`config.mk`:
```
export PLATFORM = ihp-sg13g2
export DESIGN_NAME = plic_core
export DESIGN_NICKNAME = d
export VERILOG_FILES = /design/src/rtl/plic_pkg.sv /design/src/rtl/plic_gateway.sv /design/src/rtl/plic_core.sv
export SDC_FILE = /design/constraint.sdc
export NUM_CORES = 1
export LEC_CHECK = 0
export ABC_AREA = 0
export BUFFER_PORTS_ARGS = -buffer_cell sg13g2_buf_2
export CAP_MARGIN = 40
export CORE_MARGIN = 25
export CORE_UTILIZATION = 30
export CTS_BUF_LIST = sg13g2_buf_16
export DETAILED_ROUTE_END_ITERATION = 7
export GPL_ROUTABILITY_DRIVEN = 0
export HOLD_SLACK_MARGIN = 0.06
export PLACE_DENSITY = 0.5
export SLEW_MARGIN = 40
export SYNTH_ARGS = -nofsm -noshare
export SYNTH_HDL_FRONTEND = slang
export SYNTH_SLANG_ARGS = --single-unit
```
`constraint.sdc`:
```
create_clock -name clk -period 5.4 [get_ports clk]
set_input_delay 1.08 -clock clk [delete_from_list [all_inputs] [get_ports clk]]
set_output_delay 1.08 -clock clk [all_outputs]
set_load 0.005 [all_outputs]
```
`src/rtl/plic_pkg.sv`:
```
// Shared PLIC register offsets and ID type.
package plic_pkg;
  localparam int unsigned ADDR_W = 22;
  localparam int unsigned ID_W   = 5;

  localparam logic [ADDR_W-1:0] PRIO_BASE = 22'h000000;
  localparam logic [ADDR_W-1:0] PEND_OFF  = 22'h001000;
  localparam logic [ADDR_W-1:0] EN_OFF    = 22'h002000;
  localparam logic [ADDR_W-1:0] THR_OFF   = 22'h200000;
  localparam logic [ADDR_W-1:0] CLAIM_OFF = 22'h200004;

  typedef logic [ID_W-1:0] id_t;
endpackage

```
`src/rtl/plic_gateway.sv`:
```
// Per-source gateway: optional 2-flop synchroniser, level/edge trigger, pending/in_flight state.
module plic_gateway #(
  parameter bit SYNC_EN = 1'b1,
  parameter bit EDGE    = 1'b0
) (
  input  logic clk,
  input  logic rst_n,
  input  logic src,
  input  logic claim,
  input  logic complete,
  output logic pending,
  output logic in_flight
);
  logic src_s;
  logic src_d;
  logic trig_c;

  generate
    if (SYNC_EN) begin : g_sync
      logic [1:0] sync_q;
      always_ff @(posedge clk or negedge rst_n) begin
        if (!rst_n) sync_q <= '0;
        else        sync_q <= {sync_q[0], src};
      end
      assign src_s = sync_q[1];
    end else begin : g_nosync
      assign src_s = src;
    end
  endgenerate

  always_ff @(posedge clk or negedge rst_n) begin
    if (!rst_n) src_d <= 1'b0;
    else        src_d <= src_s;
  end

  assign trig_c = EDGE ? (src_s & ~src_d) : src_s;

  // A claim beats a simultaneous trigger; triggers are ignored while pending or in flight.
  always_ff @(posedge clk or negedge rst_n) begin
    if (!rst_n) begin
      pending   <= 1'b0;
      in_flight <= 1'b0;
    end else begin
      if (claim)                                pending <= 1'b0;
      else if (trig_c && !pending && !in_flight) pending <= 1'b1;
      if (claim)         in_flight <= 1'b1;
      else if (complete) in_flight <= 1'b0;
    end
  end
endmodule

```
`src/rtl/plic_core.sv`:
```
// Platform-level interrupt controller: gateways, priority arbiter, claim/complete register file.
module plic_core
  import plic_pkg::*;
#(
  parameter int unsigned          NUM_SRC   = 8,
  parameter int unsigned          PRIO_W    = 3,
  parameter logic [NUM_SRC-1:0]   EDGE_MASK = '0,
  parameter bit                   SYNC_EN   = 1'b1
) (
  input  logic               clk,
  input  logic               rst_n,
  input  logic [NUM_SRC-1:0] src,
  input  logic               req,
  input  logic               we,
  input  logic [21:0]        addr,
  input  logic [31:0]        wdata,
  output logic [31:0]        rdata,
  output logic               ack,
  output logic               irq_ext
);
  localparam int unsigned IDX_W = 10;

  logic [NUM_SRC:1]  pending;
  logic [NUM_SRC:1]  in_flight;
  logic [NUM_SRC:1]  claim_vec;
  logic [NUM_SRC:1]  complete_vec;
  logic [NUM_SRC:1]  en_q;
  logic [PRIO_W-1:0] prio_q [1:NUM_SRC];
  logic [PRIO_W-1:0] thr_q;
  id_t               best_id_q;
  id_t               best_id_c;
  logic [PRIO_W-1:0] best_prio_c;
  logic [IDX_W-1:0]  prio_idx_c;
  logic              prio_sel_c;
  logic              claim_c;
  logic              compl_c;
  logic [31:0]       rdata_c;
  logic              unused_bits;

  assign unused_bits = ^{wdata, in_flight};

  assign prio_idx_c = addr[11:2];
  assign prio_sel_c = (addr[21:12] == PRIO_BASE[21:12]) && (addr[1:0] == 2'b00);
  assign claim_c    = req && !we && (addr == CLAIM_OFF) && (best_id_q != '0);
  assign compl_c    = req &&  we && (addr == CLAIM_OFF);

  // Decode claim/complete per source; out-of-range or disabled IDs match nothing.
  always_comb begin
    claim_vec    = '0;
    complete_vec = '0;
    for (int i = 1; i <= NUM_SRC; i++) begin
      claim_vec[i]    = claim_c && (best_id_q == ID_W'(i));
      complete_vec[i] = compl_c && (wdata[ID_W-1:0] == ID_W'(i)) && en_q[i];
    end
  end

  generate
    for (genvar g = 1; g <= NUM_SRC; g++) begin : g_gw
      plic_gateway #(
        .SYNC_EN (SYNC_EN),
        .EDGE    (EDGE_MASK[g-1])
      ) u_gw (
        .clk       (clk),
        .rst_n     (rst_n),
        .src       (src[g-1]),
        .claim     (claim_vec[g]),
        .complete  (complete_vec[g]),
        .pending   (pending[g]),
        .in_flight (in_flight[g])
      );
    end
  endgenerate

  // Highest priority wins; ascending scan with strict compare keeps the lowest ID on ties.
  always_comb begin
    best_id_c   = '0;
    best_prio_c = '0;
    for (int i = 1; i <= NUM_SRC; i++) begin
      if (pending[i] && en_q[i] && (prio_q[i] > thr_q) && (prio_q[i] > best_prio_c)) begin
        best_prio_c = prio_q[i];
        best_id_c   = ID_W'(i);
      end
    end
  end

  always_ff @(posedge clk or negedge rst_n) begin
    if (!rst_n) begin
      best_id_q <= '0;
      irq_ext   <= 1'b0;
    end else begin
      best_id_q <= best_id_c;
      irq_ext   <= (best_id_c != '0);
    end
  end

  always_comb begin
    rdata_c = '0;
    if (prio_sel_c) begin
      for (int i = 1; i <= NUM_SRC; i++)
        if (prio_idx_c == IDX_W'(i)) rdata_c = 32'(prio_q[i]);
    end else if (addr == PEND_OFF) begin
      rdata_c = 32'({pending, 1'b0});
    end else if (addr == EN_OFF) begin
      rdata_c = 32'({en_q, 1'b0});
    end else if (addr == THR_OFF) begin
      rdata_c = 32'(thr_q);
    end else if (addr == CLAIM_OFF) begin
      rdata_c = 32'(best_id_q);
    end
  end

  always_ff @(posedge clk or negedge rst_n) begin
    if (!rst_n) begin
      ack   <= 1'b0;
      rdata <= '0;
    end else begin
      ack   <= req;
      rdata <= (req && !we) ? rdata_c : '0;
    end
  end

  // Configuration registers.
  always_ff @(posedge clk or negedge rst_n) begin
    if (!rst_n) begin
      en_q  <= '0;
      thr_q <= '0;
      for (int i = 1; i <= NUM_SRC; i++) prio_q[i] <= '0;
    end else if (req && we) begin
      if (prio_sel_c) begin
        for (int i = 1; i <= NUM_SRC; i++)
          if (prio_idx_c == IDX_W'(i)) prio_q[i] <= wdata[PRIO_W-1:0];
      end
      if (addr == EN_OFF)  en_q  <= wdata[NUM_SRC:1];
      if (addr == THR_OFF) thr_q <= wdata[PRIO_W-1:0];
    end
  end
endmodule

```
* Word level (Yosys, flattened, before mapping) *
Index checks and enable logic that the tools add are counted.

operators by class
  order comparisons = 16
  equal/unequal tests = 28
  reductions and logical operators = 117
  multiplexer cells = 61

operators with widths
  cell                                             number
  two-way mux 32 bit                               8
  logical AND 1 bit                                70
  greater-than comparator 3 bit                    15
  two-way mux 5 bit                                9
  == test 22 bit, second input constant            2
  == test 10 x 3 -> 1 bit, second input constant   4
  == test 5 x 3 -> 1 bit, second input constant    8
  two-way mux 1 bit                                33
  nonzero test 2 bit                               16
  two-way mux 3 bit                                9
  AND reduction 3 bit                              8
  == test 22 x 13 -> 1 bit, second input constant  1
  == test 22 x 14 -> 1 bit, second input constant  1
  == test 10 x 2 -> 1 bit, second input constant   2
  == test 5 x 2 -> 1 bit, second input constant    4
  two-way mux 9 bit                                2
  zero test 1 bit                                  17
  == test 10 x 1 -> 1 bit, second input constant   1
  == test 10 x 4 -> 1 bit, second input constant   1
  == test 5 x 1 -> 1 bit, second input constant    2
  == test 5 x 4 -> 1 bit, second input constant    2
  zero test 10 bit                                 1
  nonzero test 5 bit                               2
  AND reduction 2 bit                              2
  other kinds (2)                                  2

storage, ports and cells
  flip-flop bits (word level) = 106
  output and inout port bits = 34

* Longest topological paths before layout *
Gate-level depths: netlist of the first run.

  word-level depth = 26
  mapped depth = 15
  mapped depth without buffers = 12

* By module *
Synthesis of the first run repeated with hierarchy kept, for this count alone.

unflattened totals
  cells, all modules = 615
  area, all modules = 9408.8 um^2

by module, submodules not included
  module        sequential area each (um^2)  area each (um^2)  cells an instance  instances
  plic_core     2449.4                       7463.7            543                1
  plic_gateway  196.0                        243.1             9                  8

* Worst setup path after synthesis of the first run *
OpenSTA, ideal clock, no wires.

  path kind = input to register
  start = input addr[8]
  end = register en_q[2] (netlist name)
  data arrival time = 2657 ps
  setup slack = 2621 ps
  stages = 8
  buffers on the path = 1
  path through = nor4_1 -> nand2_1 -> nor3_1 -> nand4_1 -> nor4_1 -> and3_1 -> buf_1 -> mux2_1

on the way
  word-level cells in the longest chain between the ends = 2

ends and longest elaborated chain
  item                                  line              source
  start, declared                       plic_core.sv:15   input logic [21:0] addr,
  == test 22 x 14 -> 1 bit              plic_core.sv:133  if (addr == EN_OFF) en_q <= wdata[NUM_SRC:1];
  AND reduction 2 bit (no source line)  -
  end signal, assigned                  plic_core.sv:133
  end, declared                         plic_core.sv:27   logic [NUM_SRC:1] en_q;

Every way passes these cells.
A chain may end at the register's enable or synchronous reset.

* Worst setup path after layout of the first run *
  start = register thr_q[0]
  end = register irq_ext

on the way
  word-level cells in the longest chain between the ends = 26
  elaborated cells between the ends (all ways) = 47
  those cells by class = order compare (15); mux (15); reduce/logical (17)

ends and longest elaborated chain
  item                             line              source
  start, declared                  plic_core.sv:29   logic [PRIO_W-1:0] thr_q;
  start signal, assigned           plic_core.sv:134  if (addr == THR_OFF) thr_q <= wdata[PRIO_W-1:0];
  greater-than comparator 3 bit    plic_core.sv:79   if (pending[i] && en_q[i] && (prio_q[i] > thr_q) && (prio_q[i] > best_prio_c)) begin
  logical AND 1 bit (2 in series)  plic_core.sv:79
  two-way mux 3 bit                plic_core.sv:79
  greater-than comparator 3 bit    plic_core.sv:79
  logical AND 1 bit                plic_core.sv:79
  two-way mux 3 bit                plic_core.sv:79
  greater-than comparator 3 bit    plic_core.sv:79
  logical AND 1 bit                plic_core.sv:79
  (+9 left out)                    -
  two-way mux 3 bit                plic_core.sv:79
  greater-than comparator 3 bit    plic_core.sv:79
  logical AND 1 bit                plic_core.sv:79
  two-way mux 3 bit                plic_core.sv:79
  greater-than comparator 3 bit    plic_core.sv:79
  logical AND 1 bit                plic_core.sv:79
  two-way mux 5 bit *              plic_core.sv:79
  nonzero test 5 bit *             plic_core.sv:92   irq_ext <= (best_id_c != '0);
  end signal, assigned             plic_core.sv:92
  end, declared                    plic_core.sv:19   output logic irq_ext

Mark *: on every way between the ends. The rest lies on a longest branch, timed or not.

==> run_results.csv, run 1 <==
group,metric,value,unit
status,run_status,"finished, violations left",
status,violations,"max-fanout violations",
detailed_routing,wl,22800,um
layout,multi_input_area,0.00424,mm^2
critical_path,cp_data_arrival_time,3.20,ns
clock_tree,clk_path_buf_depth,2,
critical_path,criticalPathCategory,"reg -> reg",
sta,hold_slack,0.191,ns
clock_tree,numCtsBuffers,17,
sta,worst_slew_pin_slew,0.898,ns
synth,synth_area,0.00898,mm^2
grt,grt_max_degree,17,
placed_design,numPortBuffers,53,
detailed_routing,metal4_length,1110,um
sta,tns,0,ns
sta,slew_violations,0,
floorplan,ios,100,
sta,post-route-min-period,3.11,ns
synth,synth_cell_types,36,
critical_path,crit_chain,"buf_1, nand2b_1, a21o_1, a21oi_1, a221oi_1, a221oi_1, o21ai_1, a21oi_1, o21ai_1, or4_1, nand4_1, nand4_1, a21o_1",
worst_hold_path,min_to,"g_gw[5].u_gw.g_sync.sync_q[1]",
layout,insertedDiodeCount,0,
synth,yosys_warnings,1,
layout,fillers,1909,
critical_path,r2r-end,"irq_ext",
layout,area.growth.synth_to_final,13.3,%
clock_tree,htree_levels,4,
synth,syn_inst,592,
grt,grt_pass1_wl,34000,um
detailed_routing,dr_wl_metal3,10300,um
floorplan,core_area,0.0293,mm^2
worst_hold_path,hold_depth,0,
critical_path,critPathCaptureType,"flip-flop",
sta,max_freq,0.322,GHz
floorplan,row_count,45,
sta,fin_skew,0.00863,ns
detailed_routing,vias_per_cell,6.88,
critical_path,crit_buf_inv,1,
detailed_routing,wire_per_inst,33.9,um
detailed_routing,ant_nets,0,
grt,grt_util_all_layers,0.0621,
placed_design,hpwl,18200,um
critical_path,required,5.49,ns
layout,drive_gt1_frac,0.115,
synth,avgSynthCellArea,15.2,um^2
sta,setup_viol,0,
grt,overflow,0,
power,powerDensity,149,mW/mm^2
critical_path,cp_slowest_cell,"a221oi_1",
clock_tree,cts.sinks,82,
sta,rsz0062_at_grt,"no",
floorplan,fp.dieW,223,um
power,peakVddDrop,2.22,mV
critical_path,critPathMaxStageDelay,0.47,ns
detailed_routing,first_iter_violations,317,
synth,ys_seq_area_frac,0.448,
clock_tree,cts_tree,"built",
floorplan,num_tap_cells,0,
sta,min_period_over_period,0.576,
clock_tree,cts_resized,0,
critical_path,r2r_slack,2.29,ns
clock_tree,post_cts.repair.setup_buffers,0,
floorplan,die-area,0.0497,mm^2
floorplan,start_util,0.306,
detailed_routing,dr.pass1.iters,5,
clock_tree,clk_latency,0.22,ns
sta,drv_fanout,1,
critical_path,critPathLaunchType,"flip-flop",
synth,synth.area.top_cells,"dfrbpq_1 45%, nand2_1 5.2%, a21oi_1 5.1%, o21ai_1 4.9%, mux2_1 4.0%",
critical_path,reg2reg_depth,13,
grt,antenna_found_initial,0,
detailed_routing,maxUsedRoutingLayer,"Metal5",
detailed_routing,routedLengthmetal2,11300,um
floorplan,die_y,223,um
sta,hold_viol,0,
grt,grt_pass1_vias,4588,
sta,slew_headroom,0.642,
flow_run,cap_violations,0,
worst_hold_path,hold_path_class,"reg -> reg",
synth,yosys.area.top_type,"dfrbpq_1",
critical_path,r2r_start,"thr_q[0]",
layout,seq_area,0.00402,mm^2
critical_path,cpLargestDelayFamily,"compound AO/OA/AOI/OAI gates",
layout,finalNetCount,725,
critical_path,cp_max_fo,8,
synth,synth_seq_cells,82,
clock_tree,path_clk_slew,0.03,ns
detailed_routing,vias,4615,
power,p_leak,1240,nW
clock_tree,clock-root-buffer,"buf_16",
synth,synth_top_area_frac,0.448,
clock_tree,postCtsHoldBufs,0,
worst_hold_path,min_from,"g_gw[5].u_gw.g_sync.sync_q[0]",
detailed_routing,remaining_drc_errors,0,
==> state kept, by name (all words and copies together) (netlist names) <==
signal,flops
g_gw.u_gw.g_sync.sync_q,16
thr_q,3
en_q,8
best_id_q,4
irq_ext,1
rdata,9
g_gw.u_gw.in_flight,8
ack,1
g_gw.u_gw.pending,8
prio_q,24
==> Yosys cell counts <==
library cell / number
nor3_2: 1
nand3b_1: 4
tielo: 1
a22oi_1: 26
a21oi_2: 1
nand4_1: 14
a221oi_1: 19
mux4_1: 3
nor4_1: 9
nor2_1: 38
or4_1: 2
o21ai_1: 48
nand2_1: 64
dfrbpq_1: 82
or2_1: 1
nand3_1: 21
nand2b_1: 10
inv_1: 37
and4_1: 5
a21oi_1: 50
and3_1: 10
nor2b_1: 13
or3_1: 2
buf_1: 44
nand2b_2: 1
nor2_2: 1
buf_8: 5
inv_4: 1
and2_1: 19
a21o_1: 18
nor3_1: 15
buf_4: 1
inv_2: 1
buf_2: 4
nor4_2: 1
mux2_1: 20
==> logic make-up (layout without fill, tap and decap cells) <==
family,after synthesis,after routing,share of synthesized area
AND/OR/NAND/NOR,231,231,0.231
multiplexers,23,23,0.0532
buffers and inverters,93,150,0.0788
flip-flops,82,82,0.448
other,1,23,0.000809
AO/OA/AOI/OAI,162,162,0.188
==> per-stage QoR <==
| step | instances | power, mW | area [um^2] | worst slack [ns] | utilization |
|---|---|---|---|---|---|
| 4_1_cts | 671 | 1.52 | 10200 | 2.28 | 0.347 |
| 3_3_place_gp | 640 | 0.845 | 9320 | 2.25 | 0.318 |
| 3_5_place_dp | 640 | 0.846 | 9320 | 2.20 | 0.318 |
| 5_1_grt | 671 | 1.56 | 10200 | 1.89 | 0.347 |
| 6_report | 671 | 1.52 | 10200 | 2.29 | 0.347 |
| 2_1_floorplan | 614 | 0.822 | 9140 | 2.62 | - |
==> layout make-up <==
cell class              count  area share
clock buffers              17      0.0758
clock inverters            14     0.00749
inverters                  39      0.0216
multi-input cells         416       0.417
flip-flops and latches     82       0.395
tie cells                  23      0.0164
repair buffers             80      0.0665
==> layer usage <==
layer / vias to the layer above / track usage
Metal2: 2160 / 0.151
Metal3: 173 / 0.101
Metal5: - / 0
Metal1: 2280 / -
Metal4: 2 / 0.00134
==> placed cells by master, fill, tap and decap left out, types with 2 or more instances in the layout <==
master	n
nand3_1	21
buf_16	17
a221oi_1	19
inv_1	51
nand4_1	14
nand2_1	64
and2_1	19
a21o_1	18
a22oi_1	26
nor2_1	38
nand2b_1	10
nor4_1	9
nor3_1	15
nor2b_1	13
and4_1	5
o21ai_1	48
or3_1	2
buf_2	53
and3_1	10
nand3b_1	4
or4_1	2
dfrbpq_1	82
tielo	23
buf_1	27
mux4_1	3
a21oi_1	50
mux2_1	20
==> worst max path at each step <==
| stage | endpoint | start | cells after the start | slack (ns) |
|---|---|---|---|---|
| global placement | rdata[2] | addr[8] | 10 | 2.25 |
| finish | irq_ext | thr_q[0] | 13 | 2.29 |
| detailed placement | rdata[1] | addr[8] | 10 | 2.20 |
| global route | irq_ext | thr_q[0] | 13 | 1.89 |
| floorplan | en_q[2] | addr[8] | 8 | 2.62 |
| CTS | irq_ext | thr_q[0] | 13 | 2.28 |
==> report_power, final <==
| part | switching [mW] | internal (mW) | total, mW |
|---|---|---|---|
| Combinational | 0.0254 | 0.0138 | 0.0392 |
| Sequential | 0.00102 | 0.800 | 0.802 |
| Clock | 0.213 | 0.462 | 0.676 |
Note: power is estimated with default switching activity, not from simulation.
==> inputs of run 2 (changes only) <==
Settings changed: PLACE_DENSITY 0.5 to 0.52.
Clock period 5.4 ns to 2.84 ns, I/O delays scaled along.
==> run_results.csv, run 2 (synthesis results as in run 1) <==
group,metric,value,unit
critical_path,worstSetupStartpoint,"prio_q[21]",
critical_path,crit_buf_inv,2,
detailed_routing,wire_per_inst,32.5,um
layout,final_area,0.0104,mm^2
clock_tree,numCtsBuffers,17,
grt,grt_max_degree,17,
layout,area.growth.synth_to_final,15.4,%
grt,grt_pass1_wl,33700,um
floorplan,ios,100,
floorplan,die_y,223,um
detailed_routing,first_iter_violations,380,
placed_design,pre_cts_slack,0.207,ns
detailed_routing,vias,4698,
sta,worst_slew_pin_slew,0.595,ns
floorplan,core_area,0.0293,mm^2
floorplan,die-area,0.0497,mm^2
placed_design,numPortBuffers,53,
detailed_routing,metal4_length,1140,um
layout,largest_reg_flops,24,
power,peakVddDrop,3.91,mV
layout,layout_common_cells,"82 x dfrbpq_1, 64 x nand2_1, 60 x buf_2",
critical_path,cp_max_fo,7,
clock_tree,htree_levels,4,
sta,hold_viol,0,
critical_path,cp_data_arrival_time,2.70,ns
sta,drv_fanout,1,
critical_path,r2r_start,"prio_q[21]",
critical_path,critPathMaxStageDelay,0.27,ns
clock_tree,path_clk_slew,0.03,ns
sta,fin_skew,0.00403,ns
sta,tns,0,ns
layout,largestRegisters,"prio_q (24), g_gw.u_gw.g_sync.sync_q (16), rdata (9)",
clock_tree,clock-root-buffer,"buf_16",
grt,grt_util_all_layers,0.0607,
sta,setup_slack,0.227,ns
detailed_routing,ant_nets,0,
detailed_routing,dr_wl_metal3,10300,um
layout,finalNetCount,747,
sta,hold_slack,0.191,ns
worst_hold_path,min_from,"g_gw[7].u_gw.g_sync.sync_q[0]",
placed_design,place_area,0.00945,mm^2
detailed_routing,dr.pass1.iters,6,
layout,top_register,"prio_q",
floorplan,start_util,0.306,
layout,drive_gt1_frac,0.124,
layout,fillers,1923,
layout,layout_commonest_cell,"dfrbpq_1",
critical_path,crit_chain,"nand3b_1, nand3_1, nand4_1, a21o_1, a221oi_1, buf_2, nand4_1, buf_1, a221oi_1, a221oi_1, or4_1, and3_1, a21oi_1, a21o_1",
layout,final_core_util,0.353,
critical_path,required,2.92,ns
floorplan,num_tap_cells,0,
sta,max_freq,0.383,GHz
sta,slew_violations,0,
critical_path,critPathCaptureType,"flip-flop",
placed_design,place_inst,656,
detailed_routing,vias_per_cell,6.78,
floorplan,fp.dieW,223,um
clock_tree,clk_latency,0.22,ns
power,p_seq_frac,0.532,
status,run_status,"finished, violations left",
status,violations,"max-fanout violations",
sta,setup_viol,0,
grt,overflow,0,
detailed_routing,wl,22500,um
power,total_power,2.87,mW
clock_tree,clk_path_buf_depth,2,
worst_hold_path,hold_path_class,"reg -> reg",
critical_path,cpMostUsedCell,"a221oi_1",
power,combPwrFrac,0.026,
clock_tree,cts_tree,"built",
sta,slew_headroom,0.763,
power,p_clk_frac,0.443,
placed_design,hpwl,18200,um
critical_path,cp_slowest_cell,"dfrbpq_1",
sta,min_period_over_period,0.920,
power,p_sw_frac,0.154,
sta,post-route-min-period,2.61,ns
grt,grt_pass1_vias,4691,
grt,antenna_found_initial,0,
critical_path,cpLargestDelayFamily,"compound AO/OA/AOI/OAI gates",
layout,insertedDiodeCount,0,
power,powerDensity,277,mW/mm^2
detailed_routing,routedLengthmetal2,11100,um
power,power.internal,2.43,mW
critical_path,criticalPathCategory,"reg -> reg",
clock_tree,cts.sinks,82,
flow_run,cap_violations,0,
layout,final_cell_count_no_fill,693,
power,p_switching,0.441,mW
floorplan,row_count,45,
critical_path,critPathLaunchType,"flip-flop",
power,p_leak,1230,nW
detailed_routing,remaining_drc_errors,0,
-- run 2: power by group through the flow --
stage          registers [mW]  logic [mW]  clock network, mW
2_1_floorplan            1.54      0.0274                  0
3_3_place_gp             1.54      0.0714                  0
3_5_place_dp             1.54      0.0726                  0
4_1_cts                  1.52      0.0728               1.29
5_1_grt                  1.52      0.0833               1.33
6_report                 1.52      0.0739               1.27
-- run 2: final timing paths --
check | to | slack, ns | cells past startpoint
hold reg to reg | g_gw[7].u_gw.g_sync.sync_q[1] | 0.19 | 0
max in group asynchronous | g_gw[8].u_gw.in_flight | 1.50 | 4
hold / removal | g_gw[7].u_gw.g_sync.sync_q[1] | 0.19 | 0
setup / recovery | irq_ext | 0.23 | 14
setup reg to reg | irq_ext | 0.23 | 14
min in group asynchronous | rdata[7] | 0.59 | 1
-- run 2: timing repair --
item | 4_1_cts | 5_1_grt
setup endpoints to repair | 0 | 5
gates resized for setup | 0 | 2
setup buffers | 0 | 6
hold buffers | 0 | 0
-- run 2: cell type report --
type | count | area (um^2) | share of cell area
flip-flops and latches | 82 | 4020 | 0.388
tie cells | 23 | 167 | 0.0161
inverters | 39 | 220 | 0.0212
clock buffers | 17 | 771 | 0.0745
repair buffers | 102 | 849 | 0.0820
multi-input cells | 416 | 4250 | 0.411
clock inverters | 14 | 76.2 | 0.00736
-- run 2: layer usage --
metal | track usage | vias to the layer above | part of all wire
Metal1 | - | 2319 | -
Metal2 | 0.147 | 2211 | 0.49
Metal3 | 0.0972 | 166 | 0.46
Metal4 | 0.00421 | 2 | 0.050
Metal5 | 0 | - | 0.00084
